**src/rtl/timer_capture.sv**
```systemverilog
// Input-capture peripheral: times intervals between selected cap_in edges in prescaled ticks.
// Optional glitch filter enabled by defining TIMER_CAPTURE_FILTER_EN.
module timer_capture #(
    parameter int WIDTH      = 16,
    parameter int PRESCALE   = 1,
    parameter int FILTER_LEN = 4
) (
    input  logic             clk,
    input  logic             reset,
    input  logic             enable,
    input  logic [1:0]       edge_sel,
    input  logic             cap_in,
    output logic [WIDTH-1:0] cap_data,
    output logic             cap_ovf,
    output logic             cap_valid,
    input  logic             cap_ready,
    output logic             overrun,
    input  logic             overrun_clr
);

    localparam int PC_W = (PRESCALE > 1) ? $clog2(PRESCALE) : 1;
    localparam logic [PC_W-1:0]  PC_LAST = PC_W'(PRESCALE - 1);
    localparam logic [WIDTH-1:0] CNT_MAX = {WIDTH{1'b1}};

    typedef enum logic [1:0] {
        ST_IDLE    = 2'd0,
        ST_ARMED   = 2'd1,
        ST_MEASURE = 2'd2
    } state_t;

    state_t            state_r;
    logic              sync1_r;
    logic              sync2_r;
    logic              lvl_s;
    logic              prev_r;
    logic              en_prev_r;
    logic [1:0]        mode_r;
    logic [WIDTH-1:0]  cnt_r;
    logic [PC_W-1:0]   pc_r;
    logic              rise_s;
    logic              fall_s;
    logic              start_s;
    logic              stop_s;
    logic              pc_wrap_s;
    logic              cap_evt_s;
    logic              cap_sat_s;
    logic [WIDTH-1:0]  cap_val_s;

    // Two-flop synchronizer plus the previous-level register used for edge detection
    always_ff @(posedge clk or posedge reset) begin
        if (reset) begin
            sync1_r <= 1'b0;
            sync2_r <= 1'b0;
            prev_r  <= 1'b0;
        end else begin
            sync1_r <= cap_in;
            sync2_r <= sync1_r;
            prev_r  <= lvl_s;
        end
    end

`ifdef TIMER_CAPTURE_FILTER_EN
    localparam int FC_W = $clog2(FILTER_LEN);
    logic             filt_r;
    logic [FC_W-1:0]  fcnt_r;

    // Glitch filter: follow the synchronized level only after FILTER_LEN differing samples in a row
    always_ff @(posedge clk or posedge reset) begin
        if (reset) begin
            filt_r <= 1'b0;
            fcnt_r <= {FC_W{1'b0}};
        end else if (sync2_r == filt_r) begin
            fcnt_r <= {FC_W{1'b0}};
        end else if (fcnt_r == FC_W'(FILTER_LEN - 1)) begin
            filt_r <= sync2_r;
            fcnt_r <= {FC_W{1'b0}};
        end else begin
            fcnt_r <= fcnt_r + FC_W'(1);
        end
    end

    assign lvl_s = filt_r;
`else
    assign lvl_s = sync2_r;
`endif

    // Edge decode, start/stop selection and the value a capture would report this cycle
    always_comb begin
        rise_s    = lvl_s & ~prev_r;
        fall_s    = ~lvl_s & prev_r;
        pc_wrap_s = (pc_r == PC_LAST);
        start_s   = 1'b0;
        stop_s    = 1'b0;
        case (mode_r)
            2'b00: begin start_s = rise_s; stop_s = rise_s; end
            2'b01: begin start_s = fall_s; stop_s = fall_s; end
            2'b10: begin start_s = rise_s; stop_s = fall_s; end
            2'b11: begin start_s = fall_s; stop_s = rise_s; end
            default: begin start_s = 1'b0; stop_s = 1'b0; end
        endcase
        cap_evt_s = enable & (state_r == ST_MEASURE) & stop_s;
        if (cnt_r == CNT_MAX) begin
            cap_sat_s = 1'b1;
            cap_val_s = CNT_MAX;
        end else begin
            cap_sat_s = 1'b0;
            cap_val_s = cnt_r + {{(WIDTH-1){1'b0}}, pc_wrap_s};
        end
    end

    // Measurement FSM with prescaler and saturating tick counter
    always_ff @(posedge clk or posedge reset) begin
        if (reset) begin
            state_r   <= ST_IDLE;
            cnt_r     <= {WIDTH{1'b0}};
            pc_r      <= {PC_W{1'b0}};
            mode_r    <= 2'b00;
            en_prev_r <= 1'b0;
        end else begin
            en_prev_r <= enable;
            if (enable && !en_prev_r) begin
                mode_r <= edge_sel;
            end
            if (!enable) begin
                state_r <= ST_IDLE;
                cnt_r   <= {WIDTH{1'b0}};
                pc_r    <= {PC_W{1'b0}};
            end else begin
                case (state_r)
                    ST_IDLE: state_r <= ST_ARMED;
                    ST_ARMED: begin
                        if (start_s) begin
                            state_r <= ST_MEASURE;
                            cnt_r   <= {WIDTH{1'b0}};
                            pc_r    <= {PC_W{1'b0}};
                        end
                    end
                    ST_MEASURE: begin
                        if (stop_s) begin
                            // period modes re-use the stop edge as the next start edge
                            cnt_r <= {WIDTH{1'b0}};
                            pc_r  <= {PC_W{1'b0}};
                            if (mode_r[1]) begin
                                state_r <= ST_ARMED;
                            end
                        end else if (pc_wrap_s) begin
                            pc_r <= {PC_W{1'b0}};
                            if (cnt_r != CNT_MAX) begin
                                cnt_r <= cnt_r + WIDTH'(1);
                            end
                        end else begin
                            pc_r <= pc_r + PC_W'(1);
                        end
                    end
                    default: state_r <= ST_IDLE;
                endcase
            end
        end
    end

    // Result holding register, valid/ready handshake and sticky overrun flag
    always_ff @(posedge clk or posedge reset) begin
        if (reset) begin
            cap_data  <= {WIDTH{1'b0}};
            cap_ovf   <= 1'b0;
            cap_valid <= 1'b0;
            overrun   <= 1'b0;
        end else begin
            if (cap_evt_s && cap_valid && !cap_ready) begin
                overrun <= 1'b1;
            end else if (overrun_clr) begin
                overrun <= 1'b0;
            end
            if (cap_evt_s && !(cap_valid && !cap_ready)) begin
                cap_data  <= cap_val_s;
                cap_ovf   <= cap_sat_s;
                cap_valid <= 1'b1;
            end else if (cap_valid && cap_ready) begin
                cap_valid <= 1'b0;
            end
        end
    end

endmodule

```
**config.mk**
```make
export PLATFORM = ihp-sg13g2
export DESIGN_NAME = timer_capture
export DESIGN_NICKNAME = d
export VERILOG_FILES = /design/src/rtl/timer_capture.sv
export SDC_FILE = /design/constraint.sdc
export NUM_CORES = 1
export LEC_CHECK = 0
export BUFFER_PORTS_ARGS = -buffer_cell sg13g2_buf_1
export CAP_MARGIN = 5
export CORE_ASPECT_RATIO = 0.9
export CORE_MARGIN = 20
export CORE_UTILIZATION = 58
export DETAILED_ROUTE_END_ITERATION = 12
export GPL_TIMING_DRIVEN = 0
export PLACE_DENSITY_LB_ADDON = 0.15
export SLEW_MARGIN = 20
export SYNTH_ARGS = -nofsm -noshare
export SYNTH_HDL_FRONTEND = slang
export SYNTH_SLANG_ARGS = --single-unit
```
**constraint.sdc**
```tcl
create_clock -name clk -period 1.5 [get_ports clk]
set_input_delay 0.45 -clock clk [delete_from_list [all_inputs] [get_ports clk]]
set_output_delay 0.45 -clock clk [all_outputs]
set_load 0.02 [all_outputs]
```
* Yosys cells after proc, flatten, opt, wreduce, memory -nomap -nowiden
Cells that the tools add are included.
W data, S select, Z words.
** Operators by class
- Eq/ne operators :: 13
- Multiplexer cells :: 24
- $add $sub $neg :: 3
- Reductions and logical operators :: 20
- Bitwise gates (word level) :: 7
** Operator list (count)
- $mux W16 :: 6
- $pmux W16 S2 :: 1
- $add A16 B1 Y16 :: 1
- $add A16 B1 Y16 const B :: 1
- $eq A16 B16 Y1 const B :: 1
- $ne A16 B16 Y1 const B :: 1
- $mux W1 :: 9
- $ne A3 B3 Y1 const B :: 3
- $mux W2 :: 4
- $reduce_or A2 Y1 :: 4
- $eq A2 B2 Y1 const B :: 3
- $logic_and A1 B1 Y1 :: 6
- $pmux W1 S2 :: 3
- $pmux W2 S3 :: 1
- $and A1 B1 Y1 :: 4
- $eq A2 B1 Y1 const B :: 2
- $logic_not A2 Y1 :: 2
- $ne A4 B3 Y1 const B :: 1
- $ne A4 B4 Y1 const B :: 1
- $reduce_and A4 Y1 :: 1
- $reduce_bool A2 Y1 :: 2
- $logic_not A1 Y1 :: 3
- $ne A3 B1 Y1 const B :: 1
- $not A1 Y1 :: 3
- 3 further kinds :: 3
** Storage, ports and cells
- Logic and storage cells :: 79
- Output and inout bits :: 19
- Input bits :: 8
- Register bits :: 44

* Longest topological paths before layout
Gate-level depths: netlist (run 1).
- Depth after elaboration :: 7
- Mapped depth :: 8
- Gate-level depth less buffers :: 5

* Worst setup path after synthesis (run 1)
Ideal clock, no wire load.
- Path kind :: reg-to-reg
- Start :: register mode_r[0]
- End :: register cnt_r[6]
- Cell stages (with the launch flop) :: 9
- Required time :: 1.383 ns
- Path buffers :: 3
- Period minus slack after synthesis :: 1.211 ns
- Data arrival time :: 1.094 ns
- Library setup time :: 0.117 ns
- Setup slack :: 0.289 ns
- Cells stage by stage :: dfrbpq_1 buf_2 xnor2_1 mux2_1 or2_1 buf_2 buf_2 nor4_1 a21o_1
** On the way
- Word-level cells in the longest chain between the ends :: 6
- Elaborated cells on any way between the ends :: 17
- Those cells by class :: eq/ne (6); mux (5); reduce/logical (6)
** RTL lines
- start: declaration :: RTL line 37 : logic [1:0] mode_r;
- start signal: assignment :: RTL line 122 : mode_r <= edge_sel;
- $eq A2 B2 Y1 (tied with other cells) :: RTL line 94 : case (mode_r)
- $reduce_or A2 Y1 (no line)
- $pmux W1 S2 :: RTL line 94
- $mux W16 :: RTL line 139 : if (stop_s) begin
- $pmux W16 S2 :: RTL line 129 : case (state_r)
- $mux W16 :: RTL line 124 : if (!enable) begin
- end signal: assignment :: RTL line 126 : cnt_r <= {WIDTH{1'b0}};
- end signal: assignment :: RTL line 134 : cnt_r <= {WIDTH{1'b0}};
- end signal: assignment :: RTL line 141 : cnt_r <= {WIDTH{1'b0}};
- end: declaration :: RTL line 38 : logic [WIDTH-1:0] cnt_r;
Parallel ways exist; a longest one is shown, timed or not.
A chain may end at the register's enable or synchronous reset.

* Worst setup path in the final report (run 1)
- Start :: register cnt_r[1]
- End :: register cnt_r[6]
** On the way
- Word-level cells in the longest chain between the ends :: 6
- Elaborated cells on any way between the ends :: 9
- Those cells by class :: add/sub (1); eq/ne (2); mux (5); reduce/logical (1)
** RTL lines
- start signal: assignment :: RTL line 115 : cnt_r <= {WIDTH{1'b0}};
- start signal: assignment :: RTL line 126
- start signal: assignment :: RTL line 134
- $add A16 B1 Y16 :: RTL line 149 : cnt_r <= cnt_r + WIDTH'(1);
- $mux W16 :: RTL line 148 : if (cnt_r != CNT_MAX) begin
- $mux W16 :: RTL line 146 : end else if (pc_wrap_s) begin
- $mux W16 :: RTL line 139
- $pmux W16 S2 :: RTL line 129
- $mux W16 :: RTL line 124
Parallel ways exist; a longest one is shown, timed or not. The select of a mux whose other input is x is not followed.

==> results.yml, run 1 <==
worst_hold_path:
  holdPathStages: 0
  worstHoldEndpoint: "lvl_s"
  hold_path_class: "register to register"
  min_from: "sync1_r"
logic_synthesis:
  ys_types: 27
  yosys_warnings: 1
  synth_top_cell_area_share: 0.521
  synth-seq-area-share: 0.521
  synth-seq-cells: 43
  netlist_area_mm2: 0.00404
  synthTopCellsByArea: "dfrbpq_1 52%, a21o_1 5.7%, a21oi_1 5.6%"
  synthCells: 236
  syn_nets: 244
  avgSynthCellArea_um2: 17.1
  synth_top_cell_by_area: "dfrbpq_1"
critical_path:
  startpoint_type: "register"
  worst_path_max_delay_cell: "dfrbpq_1"
  timing_worst_setup_path_type: "register to register"
  critPathMaxStageDelay_ns: 0.19
  arrival_ns: 1.55
  path_cells: "buf_8, buf_2, nand4_1, buf_1, buf_2, nor4_2, buf_2, buf_4, nor2_1, o21ai_1, a21o_1"
  cp_top_family: "buffers and inverters"
  ff2ff_setup_slack_ns: 0.07
  crit_top_cell: "buf_2"
  critical_path_required_ns: 1.62
  cp.buffers_inverters: 6
  r2r-start: "cnt_r[1]"
  path_depth: 11
  path_max_fanout: 8
  r2r-end: "cnt_r[6]"
  critPathCaptureType: "register"
  reg2reg_depth: 11
cells_and_area:
  fin_cells: 302
  nFillCells: 310
  antenna_cells: 0
  drive_gt1_frac: 0.129
  layout.nets: 307
  syn2layout_area_growth_pct: 15.8
  fin_util: 0.708
global_routing:
  grt_max_degree: 9
  grt_pass1_wl_mm: 11.4
  grt_pass1_vias: 1847
  grt.total_usage: 0.0675
  antenna_found_initial: 0
  grt-ovfl-total: 0
pwr:
  netSwitchingFraction: 0.154
  peakVddDrop_v: 0.00507
  p_int_mw: 1.87
  power_per_cell_area_mw_per_mm2: 472
  power_leakage_nw: 145
  p_switching_mw: 0.341
  p_seq_frac: 0.723
  power_frac_clock: 0.219
  comb_power_share: 0.058
sta:
  slew_headroom: 0.901
  fin_crit_ns: 1.43
  period_share: 0.954
  drv_fanout: 0
  slew_violations: 0
  fmax_mhz: 699
  finalSetupTns_ns: 0
  finalHoldViolations: 0
  worstMarginPinSlew_ns: 0.249
  setup_violations: 0
  finClkSkew_ns: 0.00734
detailed_routing:
  vias: 1914
  drtAntennaViolNets: 0
  wirelength_mm: 7.38
  avgRoutedWirePerCell_um: 24.4
  drt_iter0_drc: 87
  drcViolationCount: 0
  viasPerCell: 6.34
  drtPass1Iterations: 4
placement:
  place.gp.congestion: 0.483
  port_buffers: 26
  hpwlAfterDp_mm: 5.47
  dp.cells: 282
cts:
  clk_latency_ns: 0.23
  cts_root_buffer: "buf_4"
  cts.reportedPaths.clkPinSlew_ns: 0.04
  cts_made_buffers: 9
  htreeDepth: 3
  cts_sinks: 43
  cts_tree: "built"
  clockBufferDepth: 2
floorplanning:
  core-area_mm2: 0.00660
  dieArea_mm2: 0.0153
  start_util: 0.612
  die_h_um: 119
  taps: 0
  num_io_pins: 27
  die_w_um: 128
  rows: 20
run_status:
  status: "finished, final reports clean"
job:
  max_cap_violations: 0
==> synth_stat cells, drive strengths merged <==
| master | count |
|---|---|
| nand4 | 8 |
| or2 | 4 |
| a22oi | 3 |
| nor3 | 4 |
| dfrbpq | 43 |
| xor2 | 3 |
| mux2 | 7 |
| nand2b | 7 |
| a21oi | 25 |
| nand3 | 11 |
| and2 | 4 |
| o21ai | 20 |
| inv | 7 |
| and4 | 1 |
| or3 | 1 |
| a21o | 18 |
| or4 | 1 |
| nor4 | 8 |
| xnor2 | 7 |
| nand2 | 17 |
| nor2 | 10 |
| nor2b | 10 |
| buf | 17 |
==> placed cells by master, fill, tap and decap left out, types with 3 or more instances in the layout <==
| master | n |
|---|---|
| a21o_1 | 18 |
| a21oi_1 | 25 |
| a22oi_1 | 3 |
| and2_1 | 4 |
| buf_1 | 48 |
| buf_2 | 13 |
| buf_4 | 15 |
| dfrbpq_1 | 42 |
| inv_1 | 12 |
| mux2_1 | 6 |
| nand2_1 | 17 |
| nand2b_1 | 7 |
| nand3_1 | 11 |
| nand4_1 | 8 |
| nor2_1 | 8 |
| nor2b_1 | 9 |
| nor3_1 | 4 |
| nor4_1 | 4 |
| nor4_2 | 4 |
| o21ai_1 | 20 |
| or2_1 | 4 |
| xnor2_1 | 7 |
| xor2_1 | 3 |
==> how the worst max path moves through the flow <==
stage | start | endpoint | slack (ns)
2_1_floorplan | reset | cap_data[0] | 0.09
4_1_cts | cnt_r[8] | cap_data[3] | 0.009
6_report | cnt_r[1] | cnt_r[6] | 0.07
5_1_grt | cnt_r[8] | cap_data[6] | -0.06
3_3_place_gp | reset | cap_data[1] | -0.25
3_5_place_dp | cnt_r[8] | cap_data[3] | -0.25
==> cell type report <==
type | instances | area, um^2 | area share
Buffer | 17 | 181 | 0.0388
Clock buffer | 9 | 131 | 0.0279
Clock inverter | 5 | 27.2 | 0.00582
Inverter | 7 | 38.1 | 0.00815
Multi-Input combinational cell | 169 | 1770 | 0.379
Sequential cell | 43 | 2110 | 0.451
Timing Repair Buffer | 52 | 419 | 0.0896
==> metal layers <==
layer | global-route usage | wire (um)
Metal4 | 0.000620 | 348
Metal5 | 0 | 0
Metal3 | 0.109 | 3180
Metal2 | 0.167 | 3850
==> cells by family after synthesis <==
kind of cell / after synthesis / share of synthesized area
AOI/OAI and AO/OA: 66 / 0.166
xor gates and xnor gates: 10 / 0.0359
buffers and inverters: 24 / 0.0530
DFF: 43 / 0.521
muxes: 7 / 0.0314
and+or+nand+nor: 86 / 0.193
==> registers in the layout (all words and copies together) (netlist names) <==
name       flops
cap_ovf        1
lvl_s          1
cnt_r         16
en_prev_r      1
overrun        1
cap_data      16
prev_r         1
state_r        2
mode_r         2
sync1_r        1
cap_valid      1
==> what timing repair did <==
| action | CTS | global route |
|---|---|---|
| hold buffers | 0 | 0 |
| endpoints found under the setup margin | 20 | 27 |
| setup buffers | 2 | 4 |
| gates cloned | 0 | 0 |
| resized for setup | 8 | 16 |
| pin swaps | 1 | 5 |
==> power by group through the flow <==
stage                     registers (mW)  clock network (mW)  logic, mW
after floorplan                     1.62                   0     0.0819
after global placement              1.62                   0      0.115
after detailed placement            1.62                   0      0.124
after CTS                           1.60               0.493      0.123
after global routing                1.60               0.541      0.140
final                               1.60               0.484      0.128
==> per-stage QoR <==
step                      total power [mW]  hold slack (ns)  instance area [um^2]  setup slack (ns)
after CTS                             2.21            0.197                  4580           0.00894
after detailed placement              1.74            0.184                  4370            -0.248
after global routing                  2.28            0.205                  4680           -0.0574
after floorplan                       1.70            0.184                  4040            0.0922
after global placement                1.73            0.184                  4230            -0.252
final                                 2.21            0.197                  4680            0.0691
Note: power is estimated with default switching activity, not from simulation.
==> run 2, diff against run 1 <==
--- a/config.mk
+++ b/config.mk
@@ -9,7 +9,7 @@
 export CAP_MARGIN = 5
 export CORE_ASPECT_RATIO = 0.9
 export CORE_MARGIN = 20
-export CORE_UTILIZATION = 58
+export CORE_UTILIZATION = 60
 export DETAILED_ROUTE_END_ITERATION = 12
 export GPL_TIMING_DRIVEN = 0
 export PLACE_DENSITY_LB_ADDON = 0.15
==> constraint.sdc (replaced) <==
create_clock -name clk -period 1.68 [get_ports clk]
set_input_delay 0.504 -clock clk [delete_from_list [all_inputs] [get_ports clk]]
set_output_delay 0.504 -clock clk [all_outputs]
set_load 0.02 [all_outputs]
==> results.yml, run 2 (same netlist as run 1, synthesis figures left out) <==
run_status:
  status: "finished, final reports clean"
critical_path:
  critical_path_required_ns: 1.80
  critPathCaptureType: "register"
  critPathMaxStageDelay_ns: 0.30
  crit_top_cell: "buf_1"
  timing_worst_setup_path_type: "register to register"
  path_max_fanout: 8
  path_cells: "buf_8, buf_1, nand4_1, buf_1, buf_4, nor4_1, xnor2_1, a21oi_1, a21o_1"
  ff2ff_setup_slack_ns: 0.11
  startpoint_type: "register"
  arrival_ns: 1.68
  worst_path_max_delay_cell: "nor4_1"
sta:
  period_share: 0.932
  fmax_mhz: 639
  slew_headroom: 0.852
  setup_violations: 0
  finalHoldViolations: 0
  finClkSkew_ns: 0.00507
  worstMarginPinSlew_ns: 0.372
  fin_crit_ns: 1.57
  slew_violations: 0
  drv_fanout: 0
detailed_routing:
  drt_iter0_drc: 73
  wirelength_mm: 7.25
  drtAntennaViolNets: 0
  avgRoutedWirePerCell_um: 23.9
  viasPerCell: 6.22
  drcViolationCount: 0
  vias: 1885
  drtPass1Iterations: 4
cells_and_area:
  fin_cells: 303
  final_common_cell: "buf_1"
  layout_common_cells: "56 x buf_1, 43 x dfrbpq_1, 25 x a21oi_1"
  layout.nets: 308
  syn2layout_area_growth_pct: 14.0
  largestRegisters: "cap_data: 16 flops, cnt_r: 16 flops"
  drive_gt1_frac: 0.0825
  antenna_cells: 0
pwr:
  power_per_cell_area_mw_per_mm2: 428
  p_seq_frac: 0.722
  power_leakage_nw: 119
  comb_power_share: 0.058
  netSwitchingFraction: 0.155
  peakVddDrop_v: 0.00419
  power_frac_clock: 0.220
  p_int_mw: 1.67
  p_switching_mw: 0.307
  fin_total_pwr_mw: 1.97
cts:
  cts_made_buffers: 9
  cts_sinks: 43
  htreeDepth: 3
  clk_latency_ns: 0.23
  cts_tree: "built"
  cts_root_buffer: "buf_4"
  clockBufferDepth: 2
  ctsHoldBuffers: 0
  cts.reportedPaths.clkPinSlew_ns: 0.04
placement:
  port_buffers: 26
  place.gp.congestion: 0.500
  dp.cells: 282
  hpwlAfterDp_mm: 5.48
floorplanning:
  start_util: 0.655
  core-area_mm2: 0.00617
  dieArea_mm2: 0.0149
  taps: 0
  die_h_um: 118
  num_io_pins: 27
  rows: 19
  die_w_um: 127
global_routing:
  grt.total_usage: 0.0696
  grt-ovfl-total: 0
  antenna_found_initial: 0
  grt_max_degree: 9
  grt_pass1_vias: 1966
  grt_pass1_wl_mm: 11.7
worst_hold_path:
  hold_path_class: "register to register"
job:
  max_cap_violations: 0
[run 2: power groups by stage]
| stage | logic, mW | clock network, mW | registers (mW) |
|---|---|---|---|
| finish | 0.115 | 0.434 | 1.42 |
| global route | 0.127 | 0.477 | 1.43 |
| CTS | 0.112 | 0.438 | 1.42 |
| detailed placement | 0.112 | 0 | 1.44 |
| global placement | 0.103 | 0 | 1.44 |
| floorplan | 0.0732 | 0 | 1.45 |
[run 2: critical path: cells and delay by family, from the launching register on]
kind | cells | cell delay (ns)
simple gates | 2 | 0.46
buf+inv | 4 | 0.44
compound gates | 2 | 0.20
flops | 1 | 0.19
xor+xnor | 1 | 0.17
[run 2: final timing paths]
check | from | to | cells after the start
hold / removal | sync1_r | lvl_s | 0
max in group asynchronous | reset | cap_data[11] | 4
min in group asynchronous | reset | state_r[0] | 3
setup reg to reg | cnt_r[8] | cap_data[13] | 9
hold reg to reg | sync1_r | lvl_s | 0
setup / recovery | cnt_r[8] | cap_data[13] | 9
[run 2: what timing repair did]
| item | 4_1_cts | 5_1_grt |
|---|---|---|
| cloned | 0 | 0 |
| pin swaps | 2 | 3 |
| gates resized for setup | 2 | 2 |
| setup endpoints to repair | 9 | 16 |
| setup buffers | 3 | 4 |
[run 2: metal layers]
layer / global-route usage / routed length, um / vias to the layer above
Metal1: - / - / 994
Metal5: 0 / 0 / -
Metal4: 0.00378 / 218 / 0
Metal2: 0.166 / 3810 / 846
Metal3: 0.115 / 3220 / 45
[run 2: metrics by stage]
stage	cell area (um^2)	TNS [ns]	setup WS (ns)	util	hold slack, ns
5_1_grt	4610	-0.0000442	-0.0000442	0.747	0.208
3_5_place_dp	4370	-0.354	-0.0956	0.709	0.189
6_report	4610	0	0.114	0.747	0.199
2_1_floorplan	4040	0	0.218	-	0.184
3_3_place_gp	4230	-4.92	-0.120	0.685	0.187
4_1_cts	4570	0	0.0618	0.741	0.201
[run 2: cell type report]
cell class / instances / area [um^2]
Buffer: 17 / 176
Clock buffer: 9 / 131
Clock inverter: 5 / 27.2
Fill cell: 290 / 1560
Inverter: 7 / 38.1
Multi-Input combinational cell: 169 / 1730
Sequential cell: 43 / 2110
Timing Repair Buffer: 53 / 397
==> run 3, diff against run 2 <==
--- a/config.mk
+++ b/config.mk
@@ -5,6 +5,7 @@
 export SDC_FILE = /design/constraint.sdc
 export NUM_CORES = 1
 export LEC_CHECK = 0
+export ABC_AREA = 1
 export BUFFER_PORTS_ARGS = -buffer_cell sg13g2_buf_1
 export CAP_MARGIN = 5
 export CORE_ASPECT_RATIO = 0.9
==> results.yml, run 3 <==
run_status:
  status: "finished, final reports clean"
floorplanning:
  rows: 18
  start_util: 0.654
  num_io_pins: 27
  die_w_um: 122
  die_h_um: 114
  taps: 0
  dieArea_mm2: 0.0139
  core-area_mm2: 0.00555
cts:
  cts_sinks: 43
  htreeDepth: 3
  cts.reportedPaths.clkPinSlew_ns: 0.05
  cts_made_buffers: 9
  ctsHoldBuffers: 0
  cts_tree: "built"
  clockBufferDepth: 2
  cts_root_buffer: "buf_4"
  clk_latency_ns: 0.23
cells_and_area:
  drive_gt1_frac: 0.167
  layout_common_cells: "65 x buf_1, 42 x inv_1, 40 x nand2_1"
  syn2layout_area_growth_pct: 24.1
  stdcell_area_mm2: 0.00450
  layout.nets: 316
  fin_util: 0.811
  antenna_cells: 0
  fin_cells: 311
  final_common_cell: "buf_1"
  largestRegisters: "cap_data: 16 flops, cnt_r: 16 flops"
pwr:
  power_leakage_nw: 98.5
  power_per_cell_area_mw_per_mm2: 611
  fin_total_pwr_mw: 2.75
  peakVddDrop_v: 0.00571
logic_synthesis:
  synth_common_cells: "54 x nand2_1, 43 x dfrbpq_1, 38 x inv_1"
  synth-main-ff-cell: "dfrbpq_1"
  synth_top_cell_area_share: 0.580
  yosysMostFrequentCell: "nand2_1"
  synth-seq-area-share: 0.580
  yosys_warnings: 1
  synth_top_cell_by_area: "dfrbpq_1"
  syn_nets: 236
  synthCells: 228
  netlist_area_mm2: 0.00363
  ys_types: 21
  synth-seq-cells: 43
  avgSynthCellArea_um2: 15.9
  synthTopCellsByArea: "dfrbpq_1 58%, nand2_1 11%, a21oi_1 5.7%"
global_routing:
  antenna_found_initial: 0
  grt_pass1_vias: 1624
  grt-ovfl-total: 0
  grt.total_usage: 0.0724
  grt_pass1_wl_mm: 10.6
  grt_max_degree: 9
job:
  max_cap_violations: 0
placement:
  dpl_worst_slack_ns: -0.438
  port_buffers: 26
  place.gp.congestion: 0.493
  place_area_mm2: 0.00390
  hpwlAfterDp_mm: 4.43
  dp.cells: 266
sta:
  period_share: 0.979
  setup_violations: 0
  drv_fanout: 0
  worstMarginPinSlew_ns: 0.222
  finalSetupTns_ns: 0
  slew_violations: 0
  finalHoldViolations: 0
  slew_headroom: 0.911
  layout_setup_ws_ns: 0.0347
  fmax_mhz: 608
  hold_slack_ns: 0.201
  grt_setup_unrepaired: "true"
  finClkSkew_ns: 0.00623
  fin_crit_ns: 1.65
detailed_routing:
  drt_iter0_drc: 119
  wl_metal2_mm: 3.76
  drtAntennaViolNets: 0
  drtPass1Iterations: 4
  wirelength_mm: 7.02
  drcViolationCount: 0
  route.metal4.wl_um: 514
  vias: 1756
  viasPerCell: 5.65
  avgRoutedWirePerCell_um: 22.6
  route.metal3.wl_mm: 2.74
critical_path:
  critPathCaptureType: "register"
  timing_worst_setup_path_type: "register to register"
  arrival_ns: 1.75
  critical_path_required_ns: 1.78
  path_max_fanout: 8
  startpoint_type: "register"
worst_hold_path:
  hold_path_class: "register to register"
[run 3: cell types whose count changed after synthesis, sizes merged, moves of 9 or more]
cell / change
inv: +31
a21o: -18
nand3: -9
o21ai: -15
buf: -13
nor2: +18
nand2: +40
[run 3: logic make-up (layout without fill, tap and decap cells)]
kind of cell	after synthesis	after routing	share of synthesized area
AO/OA/AOI/OAI	28	28	0.0700
XOR/XNOR	12	12	0.0480
buffers and inverters	42	125	0.0715
flip-flops	43	43	0.580
multiplexers	1	1	0.00500
AND/OR/NAND/NOR	102	102	0.225
[run 3: repair_timing]
item / in CTS / in global routing
endpoints found under the setup margin: 33 / 31
pin swaps: 7 / 12
setup buffers: 34 / 6
resized for setup: 7 / 35
[run 3: final timing paths]
kind,from,end,slack (ns),cells past startpoint
max in group asynchronous,reset,cap_data[13],0.63,4
worst min register to register,sync1_r,lvl_s,0.20,0
worst max register to register,cnt_r[0],cap_data[0],0.03,13
worst min-delay path,sync1_r,lvl_s,0.20,0
min in group asynchronous,reset,cnt_r[5],0.67,3
worst max-delay path,cnt_r[0],cap_data[0],0.03,13
[run 3: worst max-delay path, cell delays in order, from the launching register on]
cell and delay (ns):
dfrbpq_2 0.20, nand2_2 0.06, nor3_2 0.10, nand4_1 0.16, nor3_2 0.12, nand4_1 0.17
nor3_2 0.16, buf_1 0.12, nand2_2 0.06, nor2_2 0.08, nor2_2 0.06, buf_8 0.09
buf_16 0.08, a21oi_2 0.06
[run 3: cell type report]
type	instances	area, um^2
clock inverters	5	27.2
fillers	196	1050
repair buffers	69	604
inverters	38	209
plain buffers	4	61.7
clock buffers	9	131
flip-flops and latches	43	2110
multi-input cells	143	1360
[run 3: where the power goes]
part           switching [mW]  internal (mW)
registers              0.0650           1.68
clock network           0.232          0.206
logic                   0.342          0.230
[run 3: per-layer routing]
metal   part of all wire  GRT usage
Metal2              0.54      0.194
Metal3              0.39      0.103
Metal4             0.073    0.00486
Metal5                 0          0
